$ cat config.mk
export PLATFORM = asap7
export DESIGN_NAME = credito_venda
export DESIGN_NICKNAME = d
export VERILOG_FILES = /design/src/rtl/credito_pkg.sv /design/src/rtl/temp_inatividade.sv /design/src/rtl/credito_venda.sv
export SDC_FILE = /design/constraint.sdc
export NUM_CORES = 1
export LEC_CHECK = 0
export ABC_AREA = 1
export BUFFER_PORTS_ARGS = -buffer_cell BUFx2_ASAP7_75t_R
export CORE_MARGIN = 1.5
export CORE_UTILIZATION = 30
export CORNER = TC
export CTS_CLUSTER_DIAMETER = 8
export DETAILED_ROUTE_END_ITERATION = 12
export GPL_TIMING_DRIVEN = 0
export PLACE_DENSITY = 0.49
export SKIP_CTS_REPAIR_TIMING = 1
export SLEW_MARGIN = 20
export SYNTH_ARGS = -nofsm -noshare
export SYNTH_HDL_FRONTEND = slang
export SYNTH_HIERARCHICAL = 1
export SYNTH_MINIMUM_KEEP_SIZE = 0
export SYNTH_SLANG_ARGS = --single-unit
$ cat constraint.sdc
# times in ps, capacitances in fF
create_clock -name clk -period 640 [get_ports clk]
set_clock_uncertainty 10 [all_clocks]
set_input_delay 160 -clock clk [delete_from_list [all_inputs] [get_ports clk]]
set_output_delay 160 -clock clk [all_outputs]
set_load 0.5 [all_outputs]
$ cat src/rtl/credito_pkg.sv
// credito_pkg: states, bill codes/values and drink price table for credito_venda.
package credito_pkg;
  typedef enum logic [1:0] {OCIOSO, ACUMULA, PAGO, DEVOLVE} estado_t;
  localparam logic [2:0] COD_R2 = 3'b001;
  localparam logic [2:0] COD_R5 = 3'b010;
  localparam logic [2:0] COD_R10 = 3'b100;
  localparam logic [7:0] VAL_R2 = 8'd2;
  localparam logic [7:0] VAL_R5 = 8'd5;
  localparam logic [7:0] VAL_R10 = 8'd10;
  localparam logic [7:0] PRECO_0 = 8'd3;
  localparam logic [7:0] PRECO_1 = 8'd4;
  localparam logic [7:0] PRECO_2 = 8'd5;
  localparam logic [7:0] PRECO_3 = 8'd7;
  function automatic logic [7:0] preco_de(input logic [1:0] sel);
    return sel == 2'd0 ? PRECO_0 : sel == 2'd1 ? PRECO_1 : sel == 2'd2 ? PRECO_2 : PRECO_3;
  endfunction
  // Invalid codes map to 0, which doubles as the "not a bill" marker.
  function automatic logic [7:0] valor_de(input logic [2:0] cod);
    return cod == COD_R2 ? VAL_R2 : cod == COD_R5 ? VAL_R5 : cod == COD_R10 ? VAL_R10 : 8'd0;
  endfunction
endpackage

$ cat src/rtl/temp_inatividade.sv
// temp_inatividade: inactivity counter; expira flags the cycle the count reaches LIMITE.
module temp_inatividade #(
  parameter int unsigned LIMITE = 15
) (
  input  logic clk,
  input  logic reset,
  input  logic clr,
  output logic expira
);
  localparam int W = $clog2(LIMITE + 1);
  logic [W-1:0] cnt;
  always_ff @(posedge clk or posedge reset)
    if (reset) cnt <= '0;
    else cnt <= clr ? '0 : cnt + 1'b1;
  assign expira = !clr && cnt == W'(LIMITE - 1);
endmodule

$ cat src/rtl/credito_venda.sv
// credito_venda: credit accumulator and change-return stage of the vending machine.
// Optional inactivity refund enabled by defining CREDITO_TIMEOUT_EN.
module credito_venda
  import credito_pkg::*;
#(
  parameter int unsigned CRED_MAX = 30,
  parameter int unsigned TIMEOUT_CICLOS = 15
) (
  input  logic       clk,
  input  logic       reset,
  input  logic       cedula_valid,
  input  logic [2:0] cedula_cod,
  input  logic       sel_valid,
  input  logic [1:0] sel,
  input  logic       cancelar,
  input  logic       venda_ok,
  output logic [7:0] credito,
  output logic       valor_verificado,
  output logic       troco_pulso,
  output logic       rejeita,
  output logic       ocupado
);
  estado_t estado, estado_n;
  logic [7:0] preco, preco_n, credito_n, valor;
  logic [8:0] soma;
  logic vv_n, troco_n, rej_n, ocupado_n, aceita, expira;
  assign valor = valor_de(cedula_cod);
  assign soma = {1'b0, credito} + {1'b0, valor};
  assign aceita = cedula_valid && !cancelar && (estado == OCIOSO || estado == ACUMULA) &&
                  valor != 8'd0 && soma <= 9'(CRED_MAX);
`ifdef CREDITO_TIMEOUT_EN
  temp_inatividade #(.LIMITE(TIMEOUT_CICLOS)) u_temp (
    .clk(clk),
    .reset(reset),
    .clr(estado != ACUMULA || cedula_valid || sel_valid || cancelar),
    .expira(expira)
  );
`else
  assign expira = 1'b0 && (TIMEOUT_CICLOS != 0);
`endif
  always_comb begin
    estado_n = estado;
    credito_n = credito;
    preco_n = preco;
    vv_n = valor_verificado;
    troco_n = 1'b0;
    rej_n = cedula_valid && !aceita;
    case (estado)
      OCIOSO:
        if (aceita) begin
          credito_n = soma[7:0];
          estado_n = ACUMULA;
        end
      ACUMULA:
        if (cancelar || expira) begin
          estado_n = DEVOLVE;
          troco_n = 1'b1;
        end else if (aceita) credito_n = soma[7:0];
        else if (!cedula_valid && sel_valid && credito >= preco_de(sel)) begin
          preco_n = preco_de(sel);
          estado_n = PAGO;
          vv_n = 1'b1;
        end
      PAGO:
        if (cancelar) begin
          estado_n = DEVOLVE;
          troco_n = 1'b1;
          vv_n = 1'b0;
        end else if (venda_ok) begin
          credito_n = credito - preco;
          vv_n = 1'b0;
          troco_n = credito_n != 8'd0;
          estado_n = credito_n != 8'd0 ? DEVOLVE : OCIOSO;
        end
      DEVOLVE:
        if (credito == 8'd0) estado_n = OCIOSO;
        else if (troco_pulso) begin
          credito_n = credito - 8'd1;
          estado_n = credito == 8'd1 ? OCIOSO : DEVOLVE;
        end else troco_n = 1'b1;
    endcase
    ocupado_n = estado_n == PAGO || estado_n == DEVOLVE;
  end
  always_ff @(posedge clk or posedge reset)
    if (reset) begin
      estado <= OCIOSO;
      credito <= '0;
      preco <= '0;
      valor_verificado <= 1'b0;
      troco_pulso <= 1'b0;
      rejeita <= 1'b0;
      ocupado <= 1'b0;
    end else begin
      estado <= estado_n;
      credito <= credito_n;
      preco <= preco_n;
      valor_verificado <= vv_n;
      troco_pulso <= troco_n;
      rejeita <= rej_n;
      ocupado <= ocupado_n;
    end
endmodule

==> summary.md, run 1 <==
| Metric | Value |
|---|---|
| CP bufs+invs | 4 |
| Register share of total power | 0.151 |
| Total number of vias | about 2,200 |
| Critical path's top delay family | simple AND/OR/NAND/NOR gates |
| Largest net degree at the start of global routing | 17 |
| PortBufs | 21 |
| Root Buffer | BUFx2 |
| Setup crit start | cedula_cod[2] |
| Status | finished, final reports clean |
| # DRC | 0 |
| Sequential area share after synthesis | 0.197 |
| Slowest-stage cell, CP | AOI21x1 |
| Min-Delay Path Class | register to register |
| Netlist cell types | 39 |
| Levels on crit path | 14 |
| Worst r2r dst | credito[3]$_DFFE_PP0P_ |
| Final Slew Violations | 0 |
| Total track usage | 0.0481 |
| R2r worst-path depth | 13 |
| CTS tree | done |
| # nets final | 310 |
| DP Worst Slack | ~53 ps |
| FF/Latch Area | 6.07 sq um |
| CP startpoint kind | input port |
| Post-route minimum period | 534 ps |
| Vias in the first global route | 2,160 |
| Critical path, cell by cell | BUFx2 > INVx3 > NAND3x1 > NAND2x1 > FAx1 > INVx1 > NAND3x1 > AOI21x1 > NAND3x2 > XOR2x1 > INVx2 > AOI21x1 > OAI21x1 > NAND2x2 |
| Max-slew headroom | 0.534 |
| Remaining antenna violation count after routing | 0 |
| TritonRoute pass-1 iters | 5 |
| Io pins | 23 |
| Final hold viol count | 0 |
| Fraction of registers with async set/reset | 1.00 |
| Fill cells | 548 |
| Detail Placement HPWL | 545 um |
| Final Cycle Share | 0.834 |
| Post-Syn Area | 30.8 sq um |
| # diodes | 0 |
| Cell Int Power | 0.181 mW |
| Leakage | 24.1 nW |
| Grt total ovfl | 0 |
| Full die area | 172 sq um |
| Slowest stage delay, CP | approximately 47 ps |
| #FFs+latches synth | 16 |
| NetSw | 0.198 mW |
| Post-DR wirelength/cell | 1.78 um |
| Floorplan row count | 37 |
| Comb pwr share | 0.809 |
| Fmax | 1.87 GHz |
| Max IR drop VDD | between 3000 and 4000 uV |
| Die X | between 10 and 15 um |
| Max Cap Viol | 0 |
| RSZ-0062 raised after global routing | no |
| Multi-input combinational cell area | 21.3 sq um |
| Setup violators final | 0 |
| Critical Path End | credito[2]$_DFFE_PP0P_ |
| Clk pin slew, worst setup/hold paths | 29 ps |
| H-tree lvl count | 1 |
| Reg2reg setup slack | 182 ps |
| Die Y | 13.1 um |
| Area grow syn2layout | 14.8% |
| Sw Ratio | 0.522 |
| Synthesized instance count | approximately 260 |
| Mean Syn Cell Area | 0.121 sq um |
| Commonest non-fill, non-tap cell in the layout | INVx1 |
| Worst R2R Start | credito[0]$_DFFE_PP0P_ |
| Top_reg_cell synth | DFFASRHQNx1 |
| Power per cell area | approximately 11,000 nW/um^2 |
| First-pass GRT wire length | 1100 um |
| CP Max Fanout | 8 |
| Worst setup margin | 106 ps |
| Clock power frac | 0.039 |
| Core area | 101 sq um |
| DRT iter0 DRCs | 24 |
| Placed Area | between 30 and 40 sq um |
| Total Wirelength | 654 um |
| Kind of critical path | input port to register |
| Final Total Pwr | around 0.38 mW |
| Gpl congestion | 0.522 |
| Worst-case clock buffer depth | 2 |
| Worst skew pair latency | 46 ps |
| Setup crit end kind | register |
| Final setup TNS | 0 ps |
| Initial Utilization | 0.305 |
| CTS buffer count | 3 |
| Yosys warning total | 32 |
| Slew @ Worst Pin | between 100 and 150 ps |
| Worst endpoint required time | 658 ps |
| Worst EP arrival | 551 ps |
| Fin area | 35.3 sq um |
| CTS sink count | 16 |
| Most frequent cells in the layout | INVx1 (32), BUFx2 (29), OAI21x1 (26) |
| Detailed-route vias per instance | 6.02 |
| Share of cells above drive strength 1 | 0.327 |
-- flip-flops by register name, indices dropped and copies added (netlist names) --
name,count
estado,2
preco,3
rejeita,1
valor_verificado,1
credito,8
troco_pulso,1
-- how the worst min path moves through the flow --
stage | start | endpoint | cells past startpoint
2_1_floorplan | preco[0]$_DFFE_PP0P_ | preco[0]$_DFFE_PP0P_ | 1
6_report | preco[0]$_DFFE_PP0P_ | preco[0]$_DFFE_PP0P_ | 1
3_5_place_dp | preco[0]$_DFFE_PP0P_ | preco[0]$_DFFE_PP0P_ | 1
3_3_place_gp | preco[0]$_DFFE_PP0P_ | preco[0]$_DFFE_PP0P_ | 1
4_1_cts | preco[0]$_DFFE_PP0P_ | preco[0]$_DFFE_PP0P_ | 1
5_1_grt | preco[0]$_DFFE_PP0P_ | preco[0]$_DFFE_PP0P_ | 1
-- kinds of logic (layout without fill, tap and decap cells) --
logic type | after synthesis | in the layout | share of synthesized area
AO/OA/AOI/OAI | 68 | 68 | 0.246
adder cells (fa/ha/maj) | 3 | 3 | 0.0199
buffers and inverters | 57 | 81 | 0.109
AND/OR/NAND/NOR | 100 | 100 | 0.373
flip-flops | 16 | 16 | 0.197
XOR/XNOR | 10 | 10 | 0.0531
other | 1 | 16 | 0.00142
-- worst reg2reg max path: stages, from the launching register on --
cell,delay (ps)
DFFASRHQNx1,58
BUFx2,31
INVx2,23
AND3x1,27
FAx1,37
INVx1,34
NAND3x1,26
AOI21x1,26
NAND3x2,28
XOR2x1,40
INVx2,13
AOI21x1,47
OAI21x1,26
NAND2x2,16
-- per-layer routing --
metal | GRT usage | routed length, um
M6 | 0 | 0
M4 | 0.00946 | 31
M2 | 0.117 | 285
M3 | 0.0949 | 321
M5 | 0.0109 | 16
M7 | 0 | 0
-- power groups by stage --
stage	Combinational [mW]	Clock (mW)	Sequential, mW
final	0.307	0.0150	0.0574
after global placement	0.308	0	0.0585
after CTS	0.310	0.0156	0.0575
after floorplan	0.269	0	0.0571
after detailed placement	0.309	0	0.0585
after global routing	0.325	0.0164	0.0583
-- synth_stat cells, types with 6 or more instances --
| cell type | instances | share of area |
|---|---|---|
| NOR2x1 | 21 | 0.060 |
| DFFASRHQNx1 | 16 | 0.20 |
| OR3x1 | 6 | 0.017 |
| AOI21x1 | 10 | 0.038 |
| INVx1 | 32 | 0.045 |
| AO21x1 | 12 | 0.034 |
| NAND2x1 | 16 | 0.045 |
| OAI21x1 | 26 | 0.099 |
| INVx2 | 9 | 0.017 |
| AND3x1 | 12 | 0.034 |
| NAND2x2 | 11 | 0.052 |
| OA21x2 | 12 | 0.040 |
| AND2x2 | 8 | 0.023 |
| NAND3x1 | 14 | 0.073 |
-- stage by stage --
stage	hold slack, ps	std cells	utilization
2_1_floorplan	50.6	270	-
3_3_place_gp	54.8	365	0.348
3_5_place_dp	54.4	365	0.348
4_1_cts	53.2	368	0.350
5_1_grt	55.8	368	0.350
6_report	52.4	368	0.350
-- layout make-up --
type,instances,area share
clock buffer,3,0.00619
tap,74,0.0611
multi-input combinational,181,0.603
buffer,11,0.0293
sequential,16,0.172
timing repair buffer,21,0.0433
inverter,46,0.0660
tie,16,0.0198
Power figures use the tool's default switching activity.
==> run 2: changes to the inputs <==
ABC_AREA = 0   (was 1)
PLACE_DENSITY = 0.5   (was 0.49)
clock period = 545 ps   (was 640 ps; I/O delays follow)
==> summary.md, run 2 <==
| Metric | Value |
|---|---|
| Status | finished, final reports clean |
| Fill cells | 465 |
| First-pass GRT wire length | roughly 900 um |
| Core area | slightly above 80 sq um |
| Top_reg_cell synth | DFFASRHQNx1 |
| Vias in the first global route | 1,795 |
| H-tree lvl count | 1 |
| Setup crit end kind | register |
| Final Total Pwr | 0.0927 mW |
| Worst skew pair latency | 45 ps |
| Post-route minimum period | 514 ps |
| Total track usage | 0.0469 |
| PortBufs | 21 |
| Worst-case clock buffer depth | 2 |
| Final Cycle Share | 0.942 |
| Min-Delay Path Class | register to register |
| Max Cap Viol | 0 |
| # nets final | between 200 and 300 |
| Die X | 12.3 um |
| Full die area | 150 sq um |
| Cell taking the most area after synthesis | DFFASRHQNx1 |
| Hold WS | 59.6 ps |
| Detailed-route vias per instance | 6.23 |
| Fin area | between 30 and 40 sq um |
| Die Y | 12.3 um |
| DRT iter0 DRCs | 56 |
| Mean Syn Cell Area | 0.119 sq um |
| # diodes | 0 |
| Power per cell area | between 3000 and 4000 nW/um^2 |
| Most frequent cells in the layout | INVx1 (29), BUFx2 (27), OR3x1 (20) |
| Top-area cell type share of the netlist area | 0.236 |
| Biggest register | credito |
| CTS buffer count | 3 |
| Commonest cells post-synth | INVx1 (29), OR3x1 (20), DFFASRHQNx1 (16), AO21x1 (15) |
| Post-Syn Area | between 20 and 30 sq um |
| Regs by FF count | credito: 8 flops, preco: 3 flops, estado: 2 flops |
| Max-slew headroom | 0.557 |
| Yosys warning total | 32 |
| Total Wirelength | 587 um |
| Fin cells | between 300 and 400 |
| Final Slew Violations | 0 |
| Largest net degree at the start of global routing | 17 |
| Kind of critical path | input port to register |
| Top-count cell post-synth | INVx1 |
| #FFs+latches synth | 16 |
| Initial Utilization | 0.312 |
| Commonest non-fill, non-tap cell in the layout | INVx1 |
| CP Max Fanout | 10 |
| Fraction of registers with async set/reset | 1.00 |
| Placed Area | 29.8 sq um |
| Synthesized instance count | 215 |
| Remaining antenna violation count after routing | 0 |
| CP startpoint kind | input port |
| RSZ-0062 raised after global routing | no |
| Final setup TNS | 0 ps |
| Root Buffer | BUFx2 |
| Slew @ Worst Pin | 142 ps |
| Worst EP arrival | 531 ps |
| Multi-input combinational cell area | 16.8 sq um |
| Detail Placement HPWL | between 400 and 500 um |
| Floorplan row count | 33 |
| Io pins | 23 |
| Total number of vias | 1,992 |
| Max IR drop VDD | 879 uV |
| CTS tree | done |
| Final hold viol count | 0 |
| Share of cells above drive strength 1 | 0.382 |
| Setup violators final | 0 |
| Dominant cells by area after synthesis | DFFASRHQNx1 (24%), XNOR2x2 (8.7%), OR3x1 (6.8%), OA21x2 (5.6%), AO21x1 (5.1%) |
| Post-placement cell count | 317 |
| Sequential area share after synthesis | 0.236 |
| TritonRoute pass-1 iters | 4 |
| Fmax | 1.95 GHz |
| Post-DR wirelength/cell | 1.83 um |
| Leakage | 27.5 nW |
| Max FFs per register | 8 |
| Grt total ovfl | 0 |
| Area grow syn2layout | 16.9% |
| Worst endpoint required time | 562 ps |
| Gpl congestion | 0.541 |
| # DRC | 0 |
| FF/Latch Area | 6.07 sq um |
| CTS sink count | 16 |
| Clk pin slew, worst setup/hold paths | between 20 and 30 ps |
| Netlist cell types | 36 |
run 2: cell count changes in the layout (fill, tap and decap cells not counted), moves of 4 or more:
cell     change
NOR3x1       -4
AOI21x1      -7
NAND2x2     -11
XNOR2x2     +11
INVx2        -7
NAND2x1      -4
XOR2x2       -5
OAI21x1     -20
OR3x1       +14
OR2x2        +6
NOR2x1      -10
OR4x1        +5
NAND3x1     -14
run 2: final timing paths:
path,to,slack (ps),startpoint,cells after the start
min reg2reg,valor_verificado$_DFFE_PP0P_,60,valor_verificado$_DFFE_PP0P_,2
max reg2reg,credito[3]$_DFFE_PP0P_,39,credito[0]$_DFFE_PP0P_,12
min,valor_verificado$_DFFE_PP0P_,60,valor_verificado$_DFFE_PP0P_,2
min in group asynchronous,credito[7]$_DFFE_PP0P_,110,reset,2
max,credito[1]$_DFFE_PP0P_,31,cedula_cod[0],13
max in group asynchronous,credito[1]$_DFFE_PP0P_,386,reset,2
run 2: cell type report:
class                   count  share of cell area
well taps                  66              0.0641
multi-input cells         154               0.559
tie cells                  16              0.0233
clock buffers               3             0.00729
inverters                  31              0.0462
plain buffers              13              0.0471
flip-flops and latches     16               0.202
repair buffers             21              0.0510
run 2: routing by layer:
| metal | up-vias | GRT usage | routed length [um] |
|---|---|---|---|
| M2 | 1113 | 0.114 | 265 |
| M6 | 0 | 0 | 0 |
| M1 | 786 | - | - |
| M3 | 73 | 0.0892 | 278 |
| M5 | 0 | 0.00821 | 12 |
| M4 | 20 | 0.0154 | 31 |
| M7 | - | 0 | 0 |
run 2: stage by stage:
stage,setup WS [ps],util
final,31.5,0.365
after global routing,19.2,0.365
after CTS,34.6,0.365
after detailed placement,-14.9,0.362
after global placement,-18.2,0.362
after floorplan,32.7,-
run 2: cell families after synthesis:
group / count (synthesis) / synth area share
DFF: 16 / 0.236
buffers and inverters: 44 / 0.109
other: 1 / 0.00170
and+or+nand+nor: 83 / 0.296
xor gates and xnor gates: 14 / 0.0875
AOI/OAI and AO/OA: 52 / 0.236
adders and majority gates: 5 / 0.0341
run 2: worst max-delay path, cell delays in order:
cell and delay, ps:
BUFx2 16, BUFx3 27, NOR2x1 24, AND3x1 28
FAx1 39, OR2x4 42, OA31x2 34, AOI211x1 20
OR4x1 44, OR2x2 25, AO221x2 41, INVx1 17
AO221x2 33
run 2: power breakdown:
group	switching (mW)	internal [mW]	total, mW
Combinational	0.0186	0.0201	0.0388
Sequential	0.00436	0.0326	0.0369
Clock	0.0112	0.00575	0.0170
Total	0.0342	0.0584	0.0927
==> run 3: changes to the inputs <==
CELL_PAD_IN_SITES_DETAIL_PLACEMENT = 0   (was unset)
CELL_PAD_IN_SITES_GLOBAL_PLACEMENT = 2   (was unset)
PLACE_DENSITY = 0.69   (was 0.5)
==> summary.md, run 3 (same netlist as run 2, synthesis figures left out) <==
| Metric | Value |
|---|---|
| Setup crit end kind | register |
| Io pins | 23 |
| Min-Delay Path Class | register to register |
| H-tree lvl count | 1 |
| Floorplan row count | 33 |
| Final Total Pwr | 0.0922 mW |
| Die X | about 12 um |
| CP startpoint kind | input port |
| Commonest non-fill, non-tap cell in the layout | INVx1 |
| Critical path's top delay family | simple AND/OR/NAND/NOR gates |
| Worst endpoint required time | 562 ps |
| Routed M4 length | 24 um |
| CP Max Fanout | 10 |
| Clk pin slew, worst setup/hold paths | 28 ps |
| Placed Area | just under 30 sq um |
| TritonRoute pass-1 iters | 2 |
| CTS tree | done |
| # DRC | 0 |
| Most frequent cells in the layout | INVx1 (29), BUFx2 (27), OR3x1 (20) |
| Fmax | 1.92 GHz |
| Max IR drop VDD | ~1300 uV |
| # diodes | 0 |
| Detailed-route vias per instance | 6.32 |
| Grt total ovfl | 0 |
| Hold WS | approximately 60 ps |
| Levels on crit path | 13 |
| Final setup TNS | 0 ps |
| Vias in the first global route | 1,922 |
| Initial Utilization | 0.312 |
| Worst-case clock buffer depth | 2 |
| Hold Path Stages | 2 |
| Area grow syn2layout | 16.9% |
| DP Worst Slack | -19.6 ps |
| Final Slew Violations | 0 |
| Power per cell area | ~3100 nW/um^2 |
| First-pass GRT wire length | approximately 950 um |
| DRT iter0 DRCs | 43 |
| Remaining antenna violation count after routing | 0 |
| WL M3 | 286 um |
| Final core utilization | 0.365 |
| Post-route minimum period | 520 ps |
| Share of cells above drive strength 1 | 0.382 |
| Post-DR wirelength/cell | about 1.9 um |
| Critical path, cell by cell | BUFx2 > BUFx3 > NOR2x1 > AND3x1 > FAx1 > OR2x4 > OA31x2 > AOI211x1 > OR4x1 > OR2x2 > AO221x2 > INVx1 > AO221x2 |
| Fin cells | 320 |
| Total track usage | 0.0489 |
| CTS buffer count | 3 |
| Status | finished, final reports clean |
| Setup violators final | 0 |
| Worst EP arrival | 537 ps |
| Die Y | between 10 and 15 um |
| Detail Placement HPWL | 482 um |
| Leakage | 27.5 nW |
| Slowest-stage cell, CP | OR4x1 |
| Max Cap Viol | 0 |
| CTS sink count | 16 |
| Kind of critical path | input port to register |
| Full die area | 150 sq um |
| Slew @ Worst Pin | 146 ps |
| Worst skew pair latency | 44 ps |
| CP bufs+invs | 3 |
| Fin area | 30.0 sq um |
| Core area | just over 80 sq um |
| Worst setup margin | 25.2 ps |
| Post-placement cell count | 317 |
| Gpl congestion | 0.540 |
| Biggest register | credito |
| Max-slew headroom | 0.544 |
| Final hold viol count | 0 |
| R2r worst-path depth | 12 |
| RSZ-0062 raised after global routing | no |
| Final Cycle Share | 0.954 |
| Root Buffer | BUFx2 |
| Total Wirelength | about 600 um |
| CP dominant cell by count | AO221x2 |
| # nets final | 270 |
| Slowest stage delay, CP | 44 ps |
| PortBufs | 21 |
| Largest net degree at the start of global routing | 17 |
| Total number of vias | 2,021 |
| Regs by FF count | credito: 8 flops, preco: 3 flops, estado: 2 flops |
| WL M2 | 272 um |
| Max FFs per register | 8 |
-- run 3: cell counts in the layout (fill, tap and decap cells not counted) --
Identical to the previous run, type by type.
-- run 3: worst register-to-register path, delay by kind of cell, from the launching register on --
kind            cells  stage delay (ps)
flops               1               80
compound gates      5              169
buf+inv             3               92
fa+ha+maj           1               34
simple gates        3              111
-- run 3: final cells by class --
class	count	area [sq um]
clock buffer	3	0.219
sequential	16	6.07
inverter	31	1.39
tap	66	1.92
timing repair buffer	21	1.53
fill	460	52.3
multi-input combinational	154	16.8
tie	16	0.700
buffer	13	1.41
-- run 3: layer usage --
metal	GRT usage	share of wire
M2	0.115	0.45
M3	0.0975	0.48
M4	0.0138	0.040
M5	0.0104	0.028
M6	0	0
M7	0	0
-- run 3: power breakdown --
part | switching [mW] | internal [mW] | total, mW
clock | 0.0106 | 0.00574 | 0.0164
combinational | 0.0187 | 0.0201 | 0.0389
sequential | 0.00437 | 0.0326 | 0.0369
total | 0.0338 | 0.0584 | 0.0922
-- run 3: path summary, 6_finish.rpt --
check / startpoint / endpoint / slack (ps)
max: cedula_cod[0] / credito[1]$_DFFE_PP0P_ / 25
min: valor_verificado$_DFFE_PP0P_ / valor_verificado$_DFFE_PP0P_ / 60
max reg2reg: credito[0]$_DFFE_PP0P_ / credito[3]$_DFFE_PP0P_ / 34
min reg2reg: valor_verificado$_DFFE_PP0P_ / valor_verificado$_DFFE_PP0P_ / 60
max in group asynchronous: reset / credito[2]$_DFFE_PP0P_ / 384
min in group asynchronous: reset / rejeita$_DFF_PP0_ / 112
